[src/rtl/cpu_alu_issue.sv]
// ID/EX issue stage feeding cpu_alu: resolves operand forwarding, registers
// operands and control in a single-entry valid/ready slot, supports flush,
// and counts stall cycles with a saturating counter.
module cpu_alu_issue #(
    parameter int unsigned DATA_W = 32,
    parameter int unsigned REG_AW = 5,
    parameter int unsigned CNT_W  = 16
) (
    input  logic              clk,
    input  logic              rst_n,
    input  logic              in_valid,
    output logic              in_ready,
    input  logic [REG_AW-1:0] in_rs1,
    input  logic [REG_AW-1:0] in_rs2,
    input  logic [DATA_W-1:0] in_rs1_data,
    input  logic [DATA_W-1:0] in_rs2_data,
    input  logic [DATA_W-1:0] in_imm,
    input  logic              in_use_imm,
    input  logic [2:0]        in_alu_control,
    input  logic [REG_AW-1:0] in_rd,
    input  logic              in_reg_write,
    input  logic              fwd_em_we,
    input  logic [REG_AW-1:0] fwd_em_rd,
    input  logic [DATA_W-1:0] fwd_em_data,
    input  logic              fwd_mw_we,
    input  logic [REG_AW-1:0] fwd_mw_rd,
    input  logic [DATA_W-1:0] fwd_mw_data,
    input  logic              flush,
    output logic              out_valid,
    input  logic              out_ready,
    output logic [DATA_W-1:0] input_1,
    output logic [DATA_W-1:0] input_2,
    output logic [2:0]        alu_control,
    output logic [REG_AW-1:0] out_rd,
    output logic              out_reg_write,
    output logic [CNT_W-1:0]  stall_cnt
);

    localparam logic [CNT_W-1:0] CNT_MAX = {CNT_W{1'b1}};

    logic              accept;
    logic              stall;
    logic [DATA_W-1:0] op1_fwd;
    logic [DATA_W-1:0] op2_fwd;
    logic [DATA_W-1:0] op2_sel;

    // Slot can take a new op when empty or being drained this cycle.
    assign in_ready = !out_valid || out_ready;
    assign accept   = in_valid && in_ready && !flush;
    assign stall    = out_valid && !out_ready && !flush;

    // Operand forwarding: EX/MEM beats MEM/WB, x0 is never forwarded.
    always_comb begin
        op1_fwd = in_rs1_data;
        op2_fwd = in_rs2_data;
        if ((in_rs1 != '0) && fwd_em_we && (fwd_em_rd == in_rs1)) begin
            op1_fwd = fwd_em_data;
        end else if ((in_rs1 != '0) && fwd_mw_we && (fwd_mw_rd == in_rs1)) begin
            op1_fwd = fwd_mw_data;
        end
        if ((in_rs2 != '0) && fwd_em_we && (fwd_em_rd == in_rs2)) begin
            op2_fwd = fwd_em_data;
        end else if ((in_rs2 != '0) && fwd_mw_we && (fwd_mw_rd == in_rs2)) begin
            op2_fwd = fwd_mw_data;
        end
        op2_sel = in_use_imm ? in_imm : op2_fwd;
    end

    // Slot occupancy: flush wins, then accept, then drain.
    always_ff @(posedge clk or negedge rst_n) begin
        if (!rst_n) begin
            out_valid <= 1'b0;
        end else if (flush) begin
            out_valid <= 1'b0;
        end else if (accept) begin
            out_valid <= 1'b1;
        end else if (out_ready) begin
            out_valid <= 1'b0;
        end
    end

    // Payload captured only on accept; otherwise held.
    always_ff @(posedge clk or negedge rst_n) begin
        if (!rst_n) begin
            input_1       <= '0;
            input_2       <= '0;
            alu_control   <= '0;
            out_rd        <= '0;
            out_reg_write <= 1'b0;
        end else if (accept) begin
            input_1       <= op1_fwd;
            input_2       <= op2_sel;
            alu_control   <= in_alu_control;
            out_rd        <= in_rd;
            out_reg_write <= in_reg_write;
        end
    end

    // Saturating count of cycles the held op waits on downstream.
    always_ff @(posedge clk or negedge rst_n) begin
        if (!rst_n) begin
            stall_cnt <= '0;
        end else if (stall && (stall_cnt != CNT_MAX)) begin
            stall_cnt <= stall_cnt + CNT_W'(1);
        end
    end

endmodule

[config.mk]
export PLATFORM = asap7
export DESIGN_NAME = cpu_alu_issue
export DESIGN_NICKNAME = d
export VERILOG_FILES = /design/src/rtl/cpu_alu_issue.sv
export SDC_FILE = /design/constraint.sdc
export NUM_CORES = 1
export LEC_CHECK = 0
export BUFFER_PORTS_ARGS = -buffer_cell BUFx2_ASAP7_75t_R
export CAP_MARGIN = 20
export CORE_MARGIN = 1
export CORE_UTILIZATION = 52
export CORNER = TC
export CTS_BUF_LIST = BUFx4_ASAP7_75t_R BUFx8_ASAP7_75t_R
export DETAILED_ROUTE_END_ITERATION = 10
export GPL_TIMING_DRIVEN = 0
export HOLD_SLACK_MARGIN = 15.0
export PLACE_DENSITY = 0.85
export RECOVER_POWER = 25
export SLEW_MARGIN = 20
export SYNTH_ARGS = -nofsm -noshare
export SYNTH_HDL_FRONTEND = slang
export SYNTH_SLANG_ARGS = --single-unit
[constraint.sdc]
# times in ps, capacitances in fF
create_clock -name clk -period 390 [get_ports clk]
set_input_delay 19.5 -clock clk [delete_from_list [all_inputs] [get_ports clk]]
set_output_delay 19.5 -clock clk [all_outputs]
set_load 3 [all_outputs]
# == Yosys cells after proc, flatten, opt, wreduce, memory -nomap -nowiden ==
# Index checks and enable logic that the tools add are counted.
# totals
regBits,90
latch_bits,0
ram_bits,0
romBits,0
in_bits,197
out_inout_bits,91
word_cells,41
memories,0
# op_classes
n_addsub,1
mul,0
n_div,0
n_lt_le_gt_ge,0
n_eq_ne,5
n_shift,0
mux,8
n_bitwise,0
reduce_logical,20
# op_table
operator,n
$mux 32,5
$eq 5x5->1,4
$add 16x1->16 const B,1
$ne 16x16->1 const B,1
$logic_and 1x1->1,13
$reduce_bool 5->1,2
$logic_not 1->1,3
$mux 1,3
$reduce_bool 3->1,1
$logic_or 1x1->1,1

# == Longest topological paths before layout ==
# Gate-level depths: netlist (run 1).
# depth
word_depth,6
ltp_mapped,8
mapped_depth_nobuf,5

# == Worst setup path after synthesis (run 1) ==
# OpenSTA, ideal clock, no wires.
# synth_path
path_kind,reg-to-reg
start,register stall_cnt[2]
end,register stall_cnt[11]
setup_ps,28.6
arrival_time_ps,267.7
required_ps,361.4
setup_slack_ps,93.7
path_stages_with_launch,6
n_path_buf,0
period_less_slack_ps,296.3
path_cell_list,DFFASRHQNx1 > OR5x1 > OR3x1 > OR4x1 > OR3x1 > XNOR2x1
# synth_between
elab_chain_cells,2
word_cells_on_any_way,3
cone_classes,add/sub: 1; eq/ne: 1; reduce/logical: 1
# synth_rtl
item,line,rtl
from (decl),36,output logic [CNT_W-1:0] stall_cnt
from (signal assigned),104,stall_cnt <= stall_cnt + CNT_W'(1);
branches (longest 2 deep; another with $add 16x1->16),--,
# Several ways; the timed one is not identified.
# A chain may end at the register's enable or synchronous reset.

# == Worst setup path after layout (run 1) ==
# layout_path
start,register out_valid
end,register input_1[5]
# layout_between
elab_chain_cells,4
# layout_rtl
item,line,rtl
from (decl),29,"output logic out_valid,"
from (signal assigned),72,out_valid <= 1'b0;
from (signal assigned),74,out_valid <= 1'b0;
from (signal assigned),76,out_valid <= 1'b1;
$logic_not 1->1,48,assign in_ready = !out_valid || out_ready;
$logic_or 1x1->1,48,
$logic_and 1x1->1 (2 in a row),49,assign accept = in_valid && in_ready && !flush;
to (signal assigned),91,input_1 <= op1_fwd;
to (decl),31,"output logic [DATA_W-1:0] input_1,"
# Every way passes these cells.

==> reports/results.ini, run 1 <==
[cts]
clockBufferDepth=2
postCtsSetupRepairBufs=0
numCtsBuffers=9
clock-sinks=90
clock_latency_ps=66
cts-root-buf=BUFx4
cts-htree-levels=3
clk_transition_reported_paths_ps=30
cts_tree=built

[sta]
clock_skew_ps=4.371
rsz0062_at_grt=no
setup_viol=0
worstMarginPinSlew_ps=174.0
timing.final.crit_share_pct=87.59
hold_ws_ps=17.03
slew_headroom_pct=45.61
max_freq_ghz=2.927
finalSetupTns_ps=0
hold_viol=0
finalCriticalPeriod_ps=341.6
slew_violations=0

[detailed_routing]
antenna_left=0
wl_m2_um=934
wl_per_cell_um=2.301
routed_wl_mm=3.449
first_pass_iters=5
route.detailed.drc=0
via_per_inst=7.019
drt_iter0_drc=379
via_count=10520
wl_m3_mm=1.741
routed-wl-m4_um=557

[yosys]
synth_cell_type_count=26
ys_async_sr_fraction_pct=100.0
synth_top_flop_cell=DFFASRHQNx1
yosysMostFrequentCell=INVx1
synthCells=695
ys_top_cells_by_count=INVx1 (155), DFFASRHQNx1 (90), AND3x1 (71)
synth_area_um2=90.06
synth_warnings=1
yosys.area.top_type_share_pct=37.88
avgSynthCellArea_um2=0.1296
ys_ff_latch=90
ys_seq_area_share_pct=37.88
yosysTopAreaCell=DFFASRHQNx1
synth_area_leaders=DFFASRHQNx1 (38%), AO221x1 (11%), INVx1 (7.5%)

[power_and_ir_drop]
p_switching_uw=344.6
clockPowerShare_pct=18.0
switching_share_pct=38.31
comb_power_share_pct=46.9
peakVddDrop_v=0.002120
p_seq_share_pct=35.0
power.leakage_nw=104.8
cellPowerDensity_nw_per_um2=6309
internal_power_uw=554.7

[min_path]
hp-class=primary input to flop

[placed_design]
dpl.hpwl_mm=2.246
io_buffers=286
gp_congestion=0.6250

[finish]
syn_to_final_growth_pct=58.30
nets=1596
antenna_cells=0
fill_cells=717
drive_above_1_share_pct=56.02

[critical_path]
worstPathArrival_ps=393
startpoint_type=flop
cp_max_fo=10
worstPathRequired_ps=442
cp-end-kind=flop
crit_type=flop to flop

[global_routing]
grt_pass1_wl_mm=4.757
grt.overflow.total=0
grt_use_total_pct=16.48
grt_pass1_vias=9424
grt_max_degree=37

[run_status]
outcome=completed

[die]
chipHeight_um=15.16
fp-row-count=48
initial_core_util_pct=52.96
die_x_um=15.16
io_pins=288
fp.dieArea_um2=229.8
core_um2=170.1

[job]
drv_cap=0

## through the flow
step | instances | area, um^2 | total power [mW] | util (%) | setup slack (ps)
after CTS | 1420 | 137.3 | 0.8676 | 80.74 | 57.10
after global routing | 1499 | 142.6 | 0.9211 | 83.83 | 39.11
after detailed placement | 1168 | 118.3 | 0.6537 | 69.54 | 81.86
final | 1499 | 142.6 | 0.8995 | 83.83 | 48.38
after global placement | 1166 | 117.6 | 0.6480 | 69.15 | 84.45
after floorplan | 784 | 93.95 | 0.5258 | - | 93.74
## area by class of cell
class / instances / area (um^2) / share of cell area (%)
Multi-Input combinational cell: 393 / 44.98 / 31.55
Tap cell: 96 / 2.799 / 1.964
Clock inverter: 5 / 0.6853 / 0.4807
Timing Repair Buffer: 604 / 44.03 / 30.89
Clock buffer: 10 / 1.094 / 0.7670
Inverter: 155 / 6.780 / 4.756
Tie cell: 90 / 3.937 / 2.761
Buffer: 56 / 4.141 / 2.904
Sequential cell: 90 / 34.12 / 23.93
## placed cells by master, fill, tap and decap left out, drive strengths merged
master     instances
AO21              43
OA21              36
OAI21             34
DFFASRHQN         90
AND4               5
NOR2               5
OA211             31
BUF              670
OR2                1
OR3                7
XNOR2             28
INV              159
TIEHI             90
NAND3              1
AND5               1
NAND2              5
AO22               1
AO221             65
OR5                5
OAI22             31
AND2              18
OR4                4
AND3              71
NOR3               1
CKINVDC            1
## sequential cells by signal, summed over array words and instances (netlist names)
register and count:
input_1 32, out_valid 1, out_rd 5, out_reg_write 1
stall_cnt 16, input_2 32, alu_control 3
## critical path: stages (launching register included)
cell         delay [ps]
DFFASRHQNx1          70
NOR2x1               29
INVx1                19
AND3x1               26
BUFx2                24
BUFx3                29
BUFx3                41
OAI21x1              19
BUFx2                25
OAI22x1              16
BUFx2                24
## worst paths after layout
path | from | endpoint | slack [ps] | cells past startpoint
min in group asynchronous | rst_n | input_1[7]$_DFFE_PN0P_ | 47 | 6
max | out_valid$_DFFE_PN0P_ | input_1[5]$_DFFE_PN0P_ | 48 | 10
max in group asynchronous | rst_n | stall_cnt[9]$_DFFE_PN0P_ | 280 | 7
min reg2reg | stall_cnt[15]$_DFFE_PN0P_ | stall_cnt[15]$_DFFE_PN0P_ | 63 | 1
max reg2reg | out_valid$_DFFE_PN0P_ | input_1[5]$_DFFE_PN0P_ | 48 | 10
min | in_rs1_data[3] | input_1[3]$_DFFE_PN0P_ | 17 | 6
## metal layers
layer	track usage, %	share of wire [%]	vias up
M7	0	0	-
M6	0	0	0
M5	6.535	6.2	0
M4	6.607	16	200
M3	34.88	50	1189
M2	32.48	27	5395
M1	-	-	3737
## power by group through the flow
stage                     Combinational, mW  Sequential (mW)  Clock, mW
after global routing                  0.435            0.317      0.169
after CTS                             0.396            0.313      0.159
after detailed placement              0.334            0.320          0
after floorplan                       0.210            0.316          0
after global placement                0.329            0.319          0
final                                 0.422            0.315      0.162
## logic make-up after synthesis
| logic type | after synthesis | share of synthesized area (%) |
|---|---|---|
| flip-flops | 90 | 37.88 |
| AND/OR/NAND/NOR | 124 | 12.55 |
| buffers and inverters | 211 | 12.13 |
| XOR/XNOR | 28 | 5.035 |
| other | 1 | 0.04857 |
| AO/OA/AOI/OAI | 241 | 32.36 |
## timing repair
item / in CTS / in global routing
hold buffers: 237 / 79
gates resized for setup: 0 / 0
hold endpoints to repair: 167 / 66
Power figures use the tool's default switching activity.
==> run 2: changes to the inputs <==
- RECOVER_POWER: 25 -> not set
- clock period: 390 -> 333 ps (I/O delays scaled with it)
==> run 2 against run 1 <==
The run now ends with setup timing unresolved; critical path type unchanged; combinational power increased by 21%; clock power increased by 18%; worst setup slack got worse by 49 ps; first-iteration DRC count decreased by 16%; clock skew increased by 0.53 ps; sequential share of layout area decreased by 0.80 points; final cell count increased by 3.8%; clock-buffer cell count unchanged.
==> reports/results.ini, run 2 (same netlist as run 1, synthesis figures left out) <==
[sta]
setup_viol=1
hold_viol=0
worstMarginPinSlew_ps=131.7
hold_ws_ps=14.33
clock_skew_ps=4.903
timing.final.crit_share_pct=100.1
slew_violations=0
finalCriticalPeriod_ps=333.2
fin_ws_ps=-0.2401
max_freq_ghz=3.001
slew_headroom_pct=58.85
finalSetupTns_ps=-0.2401

[detailed_routing]
via_per_inst=7.078
routed_wl_mm=3.674
via_count=11010
route.detailed.drc=0
first_pass_iters=4
antenna_left=0
wl_m3_mm=1.885
wl_m2_um=937
routed-wl-m4_um=609
drt_iter0_drc=318
wl_per_cell_um=2.361

[global_routing]
grt_max_degree=37
grt_pass1_wl_mm=4.754
grt_pass1_vias=9464
grt.overflow.total=0
grt_use_total_pct=16.44

[run_status]
outcome=finished, violations left
violations=setup timing

[finish]
finalInstanceArea_um2=147.5
mostFrequentLayoutCell=BUFx2
fill_cells=641
final_core_util_pct=86.71
fin_cells=1556
syn_to_final_growth_pct=63.74
drive_above_1_share_pct=57.81
antenna_cells=0
nets=1653
largestRegisters=input_1: 32 flops, input_2: 32 flops, stall_cnt: 16 flops
layout_common_cells=BUFx2 (709), INVx1 (155), DFFASRHQNx1 (90), TIEHIx1 (90), AND3x1 (71)

[placed_design]
dpl.cell_count=1168
dpl.hpwl_mm=2.246
gp_congestion=0.6250
dp_slack_ps=24.86
placed_area_um2=118.3
io_buffers=286

[cts]
clockBufferDepth=2
cts-root-buf=BUFx4
numCtsBuffers=9
cts-htree-levels=3
cts_tree=built
clock-sinks=90
clock_latency_ps=66
clk_transition_reported_paths_ps=30

[power_and_ir_drop]
cellPowerDensity_nw_per_um2=7262
peakVddDrop_v=0.002415
power.leakage_nw=110.7
power_mw=1.071

[critical_path]
cp_max_fo=10
worst_path_largest_cell_delay_ps=73
worstPathRequired_ps=384
slowest_stage=DFFASRHQNx1
cp-end-kind=flop
worstPathArrival_ps=384
crit_family=buffers and inverters
crit_path_frequent_cell=BUFx2
worst-path-buf-inv=6
startpoint_type=flop
worstPathCellList=NOR2x1 > INVx1 > AND3x1 > BUFx2 > BUFx4f > BUFx6f > OAI21x1 > BUFx2 > OAI22x1 > BUFx2
crit_type=flop to flop

[die]
core_um2=170.1
fp.dieArea_um2=229.8
initial_core_util_pct=52.96
die_x_um=15.16
io_pins=288
fp-row-count=48
chipHeight_um=15.16

[job]
drv_cap=0

[min_path]
hp-class=primary input to flop

run 2: cell types whose count changed in the layout (fill, tap and decap cells not counted), sizes merged:
cell	change
BUF	+57
run 2: worst paths after layout:
check	startpoint	end	slack, ps	depth (start not counted)
max reg2reg	out_valid$_DFFE_PN0P_	input_1[16]$_DFFE_PN0P_	-0.2	10
min	in_rs1_data[19]	input_1[19]$_DFFE_PN0P_	14	6
max	out_valid$_DFFE_PN0P_	input_1[16]$_DFFE_PN0P_	-0.2	10
min reg2reg	input_1[19]$_DFFE_PN0P_	input_1[19]$_DFFE_PN0P_	56	1
min in group asynchronous	rst_n	input_1[7]$_DFFE_PN0P_	25	5
max in group asynchronous	rst_n	stall_cnt[0]$_DFFE_PN0P_	268	6
run 2: worst reg2reg max path: stages (launching register included):
cell and delay [ps]:
DFFASRHQNx1 73, NOR2x1 29, INVx1 19, AND3x1 28
BUFx2 26, BUFx4f 30, BUFx6f 31, OAI21x1 20
BUFx2 24, OAI22x1 15, BUFx2 23
run 2: final cells by class:
| type | count | area (um^2) | area share, % |
|---|---|---|---|
| Sequential cell | 90 | 34.12 | 23.14 |
| Inverter | 155 | 6.780 | 4.598 |
| Clock buffer | 10 | 1.094 | 0.7415 |
| Tie cell | 90 | 3.937 | 2.670 |
| Multi-Input combinational cell | 393 | 44.99 | 30.51 |
| Timing Repair Buffer | 661 | 48.71 | 33.03 |
| Clock inverter | 5 | 0.6853 | 0.4647 |
| Buffer | 56 | 4.345 | 2.946 |
| Tap cell | 96 | 2.799 | 1.898 |
run 2: per-layer routing:
metal	vias to the layer above	track usage (%)	share of wire [%]
M3	1361	34.95	51
M5	4	6.266	6.5
M2	5524	33.33	26
M7	-	0	0
M4	272	5.658	17
M1	3852	-	-
M6	0	0	0.054
run 2: repair_timing:
item                                    4_1_cts  5_1_grt
resized for setup                             0        8
hold buffers                                237      135
endpoints found under the setup margin        0       27
endpoints found under the hold margin       167       69
setup buffers                                 0        1
run 2: report_power, final:
part / internal, mW / switching, mW / total, mW / leakage, nW
Clock: 0.0678 / 0.123 / 0.191 / 1.87
Sequential: 0.332 / 0.0378 / 0.370 / 15.5
Combinational: 0.260 / 0.251 / 0.510 / 93.3
==> run 3: changes to the inputs <==
- CORE_ASPECT_RATIO: not set -> 1.75
==> run 3 against run 2 <==
Hold slack better by 0.51 ps; largest power group unchanged; critical endpoint is now input_2[0]$_DFFE_PN0P_; the flow still finishes with violations (setup timing); sequential power about the same; sequential cell count did not move; power rose by 0.41%.
==> reports/results.ini, run 3 (same netlist as run 1, synthesis figures left out) <==
[cts]
clock-sinks=90
cts_tree=built
cts-htree-levels=3
clockBufferDepth=2
numCtsBuffers=9
clock_latency_ps=68
cts-root-buf=BUFx4
clk_transition_reported_paths_ps=31

[detailed_routing]
via_count=11590
antenna_left=0
wl_m3_mm=2.152
wl_m2_um=921
first_pass_iters=4
routed_wl_mm=4.049
wl_per_cell_um=2.499
routed-wl-m4_um=604
drt_iter0_drc=370
route.detailed.drc=0
via_per_inst=7.156

[power_and_ir_drop]
switching_share_pct=39.05
cellPowerDensity_nw_per_um2=7155
power.leakage_nw=113.2
p_seq_share_pct=34.4
peakVddDrop_v=0.004067
clockPowerShare_pct=17.6
p_switching_uw=419.9
power_mw=1.075
comb_power_share_pct=48.0
internal_power_uw=655.2

[global_routing]
grt_pass1_wl_mm=5.014
grt_use_total_pct=17.37
grt.overflow.total=0
grt_max_degree=38
grt_pass1_vias=9746

[job]
drv_cap=0

[critical_path]
crit_type=flop to flop
cp-end-kind=flop
worst_path_largest_cell_delay_ps=69
cp_max_fo=10
rr_worst_depth=7
startpoint_type=flop
slowest_stage=DFFASRHQNx1
worstPathRequired_ps=384
crit_start=out_valid$_DFFE_PN0P_
worstPathCellList=NOR2x1 > OR3x1 > NOR2x1 > BUFx2 > OA21x2 > AO221x1 > BUFx2
reg2reg_slack_ps=-3
endpoint=input_2[0]$_DFFE_PN0P_
worstPathArrival_ps=387
worstReg2RegStart=out_valid$_DFFE_PN0P_
r2r-end=input_2[0]$_DFFE_PN0P_

[sta]
finalSetupTns_ps=-6.263
fin_ws_ps=-2.785
max_freq_ghz=2.978
hold_viol=0
setup_viol=3
worstMarginPinSlew_ps=125.7
slew_violations=0
clock_skew_ps=4.858
slew_headroom_pct=60.71
timing.final.crit_share_pct=100.8
finalCriticalPeriod_ps=335.8
hold_ws_ps=14.84

[die]
fp-row-count=64
fp.dieArea_um2=231.9
chipHeight_um=19.41
initial_core_util_pct=52.74
die_x_um=11.95
io_pins=288
core_um2=170.8

[placed_design]
gp_congestion=0.5944
io_buffers=286
dp_slack_ps=22.44
dpl.cell_count=1200
dpl.hpwl_mm=2.382
placed_area_um2=119.2

[finish]
mostFrequentLayoutCell=BUFx2
layout_common_cells=BUFx2 (740), INVx1 (155), DFFASRHQNx1 (90), TIEHIx1 (90), AND3x1 (71)
syn_to_final_growth_pct=66.86
finalInstanceArea_um2=150.3
drive_above_1_share_pct=58.65
antenna_cells=0
fin_cells=1620
largestRegisters=input_1: 32 flops, input_2: 32 flops, stall_cnt: 16 flops
nets=1684
final_core_util_pct=88.00

[run_status]
violations=setup timing
outcome=finished, violations left

[min_path]
hp-class=primary input to flop

[run 3: cell count changes in the layout (fill, tap and decap cells not counted), sizes merged]
cell / previous run / this run
BUF: 727 / 758
INV: 159 / 161
CKINVDC: 1 / 0
[run 3: what timing repair did]
item                       4_1_cts  5_1_grt
hold buffers                   246      157
setup buffers                    0        1
setup endpoints to repair        0       11
resized for setup                0        1
hold endpoints to repair       167       70
[run 3: layer usage]
layer	GRT usage, %	up-vias	share of wire (%)
M4	5.481	338	15
M7	0	-	0
M3	39.37	1522	53
M2	30.71	5814	23
M1	-	3917	-
M6	0	0	0
M5	8.239	2	9.1
[run 3: how the worst min path moves through the flow]
stage / from / endpoint / slack [ps] / cells after the start
after floorplan: rst_n / alu_control[0]$_DFFE_PN0P_ / -5 / 0
after global placement: fwd_em_data[0] / input_1[0]$_DFFE_PN0P_ / 45 / 3
after detailed placement: rst_n / alu_control[0]$_DFFE_PN0P_ / 30 / 1
after CTS: in_imm[16] / input_2[16]$_DFFE_PN0P_ / -17 / 3
after global routing: in_rs1_data[31] / input_1[31]$_DFFE_PN0P_ / 15 / 6
final: in_rs1_data[31] / input_1[31]$_DFFE_PN0P_ / 15 / 6
[run 3: critical path, delay by kind of cell (launching register included)]
kind                   cells  cell delay (ps)
flip-flops                 1               69
AO/OA/AOI/OAI              2               57
AND/OR/NAND/NOR            3              123
buffers and inverters      2               66
[run 3: layout make-up]
class,count,area (um^2)
repair buffers,692,50.97
multi-input cells,393,44.98
flip-flops and latches,90,34.12
fillers,613,20.48
inverters,155,6.780
plain buffers,56,4.170
tie cells,90,3.937
well taps,128,3.732
clock buffers,10,1.094
clock inverters,6,0.4957
[run 3: power by group through the flow]
stage	clock, mW	sequential, mW	combinational, mW
detailed placement	0	0.375	0.393
global placement	0	0.374	0.387
finish	0.189	0.370	0.516
floorplan	0	0.370	0.246
CTS	0.184	0.366	0.456
global route	0.194	0.372	0.529
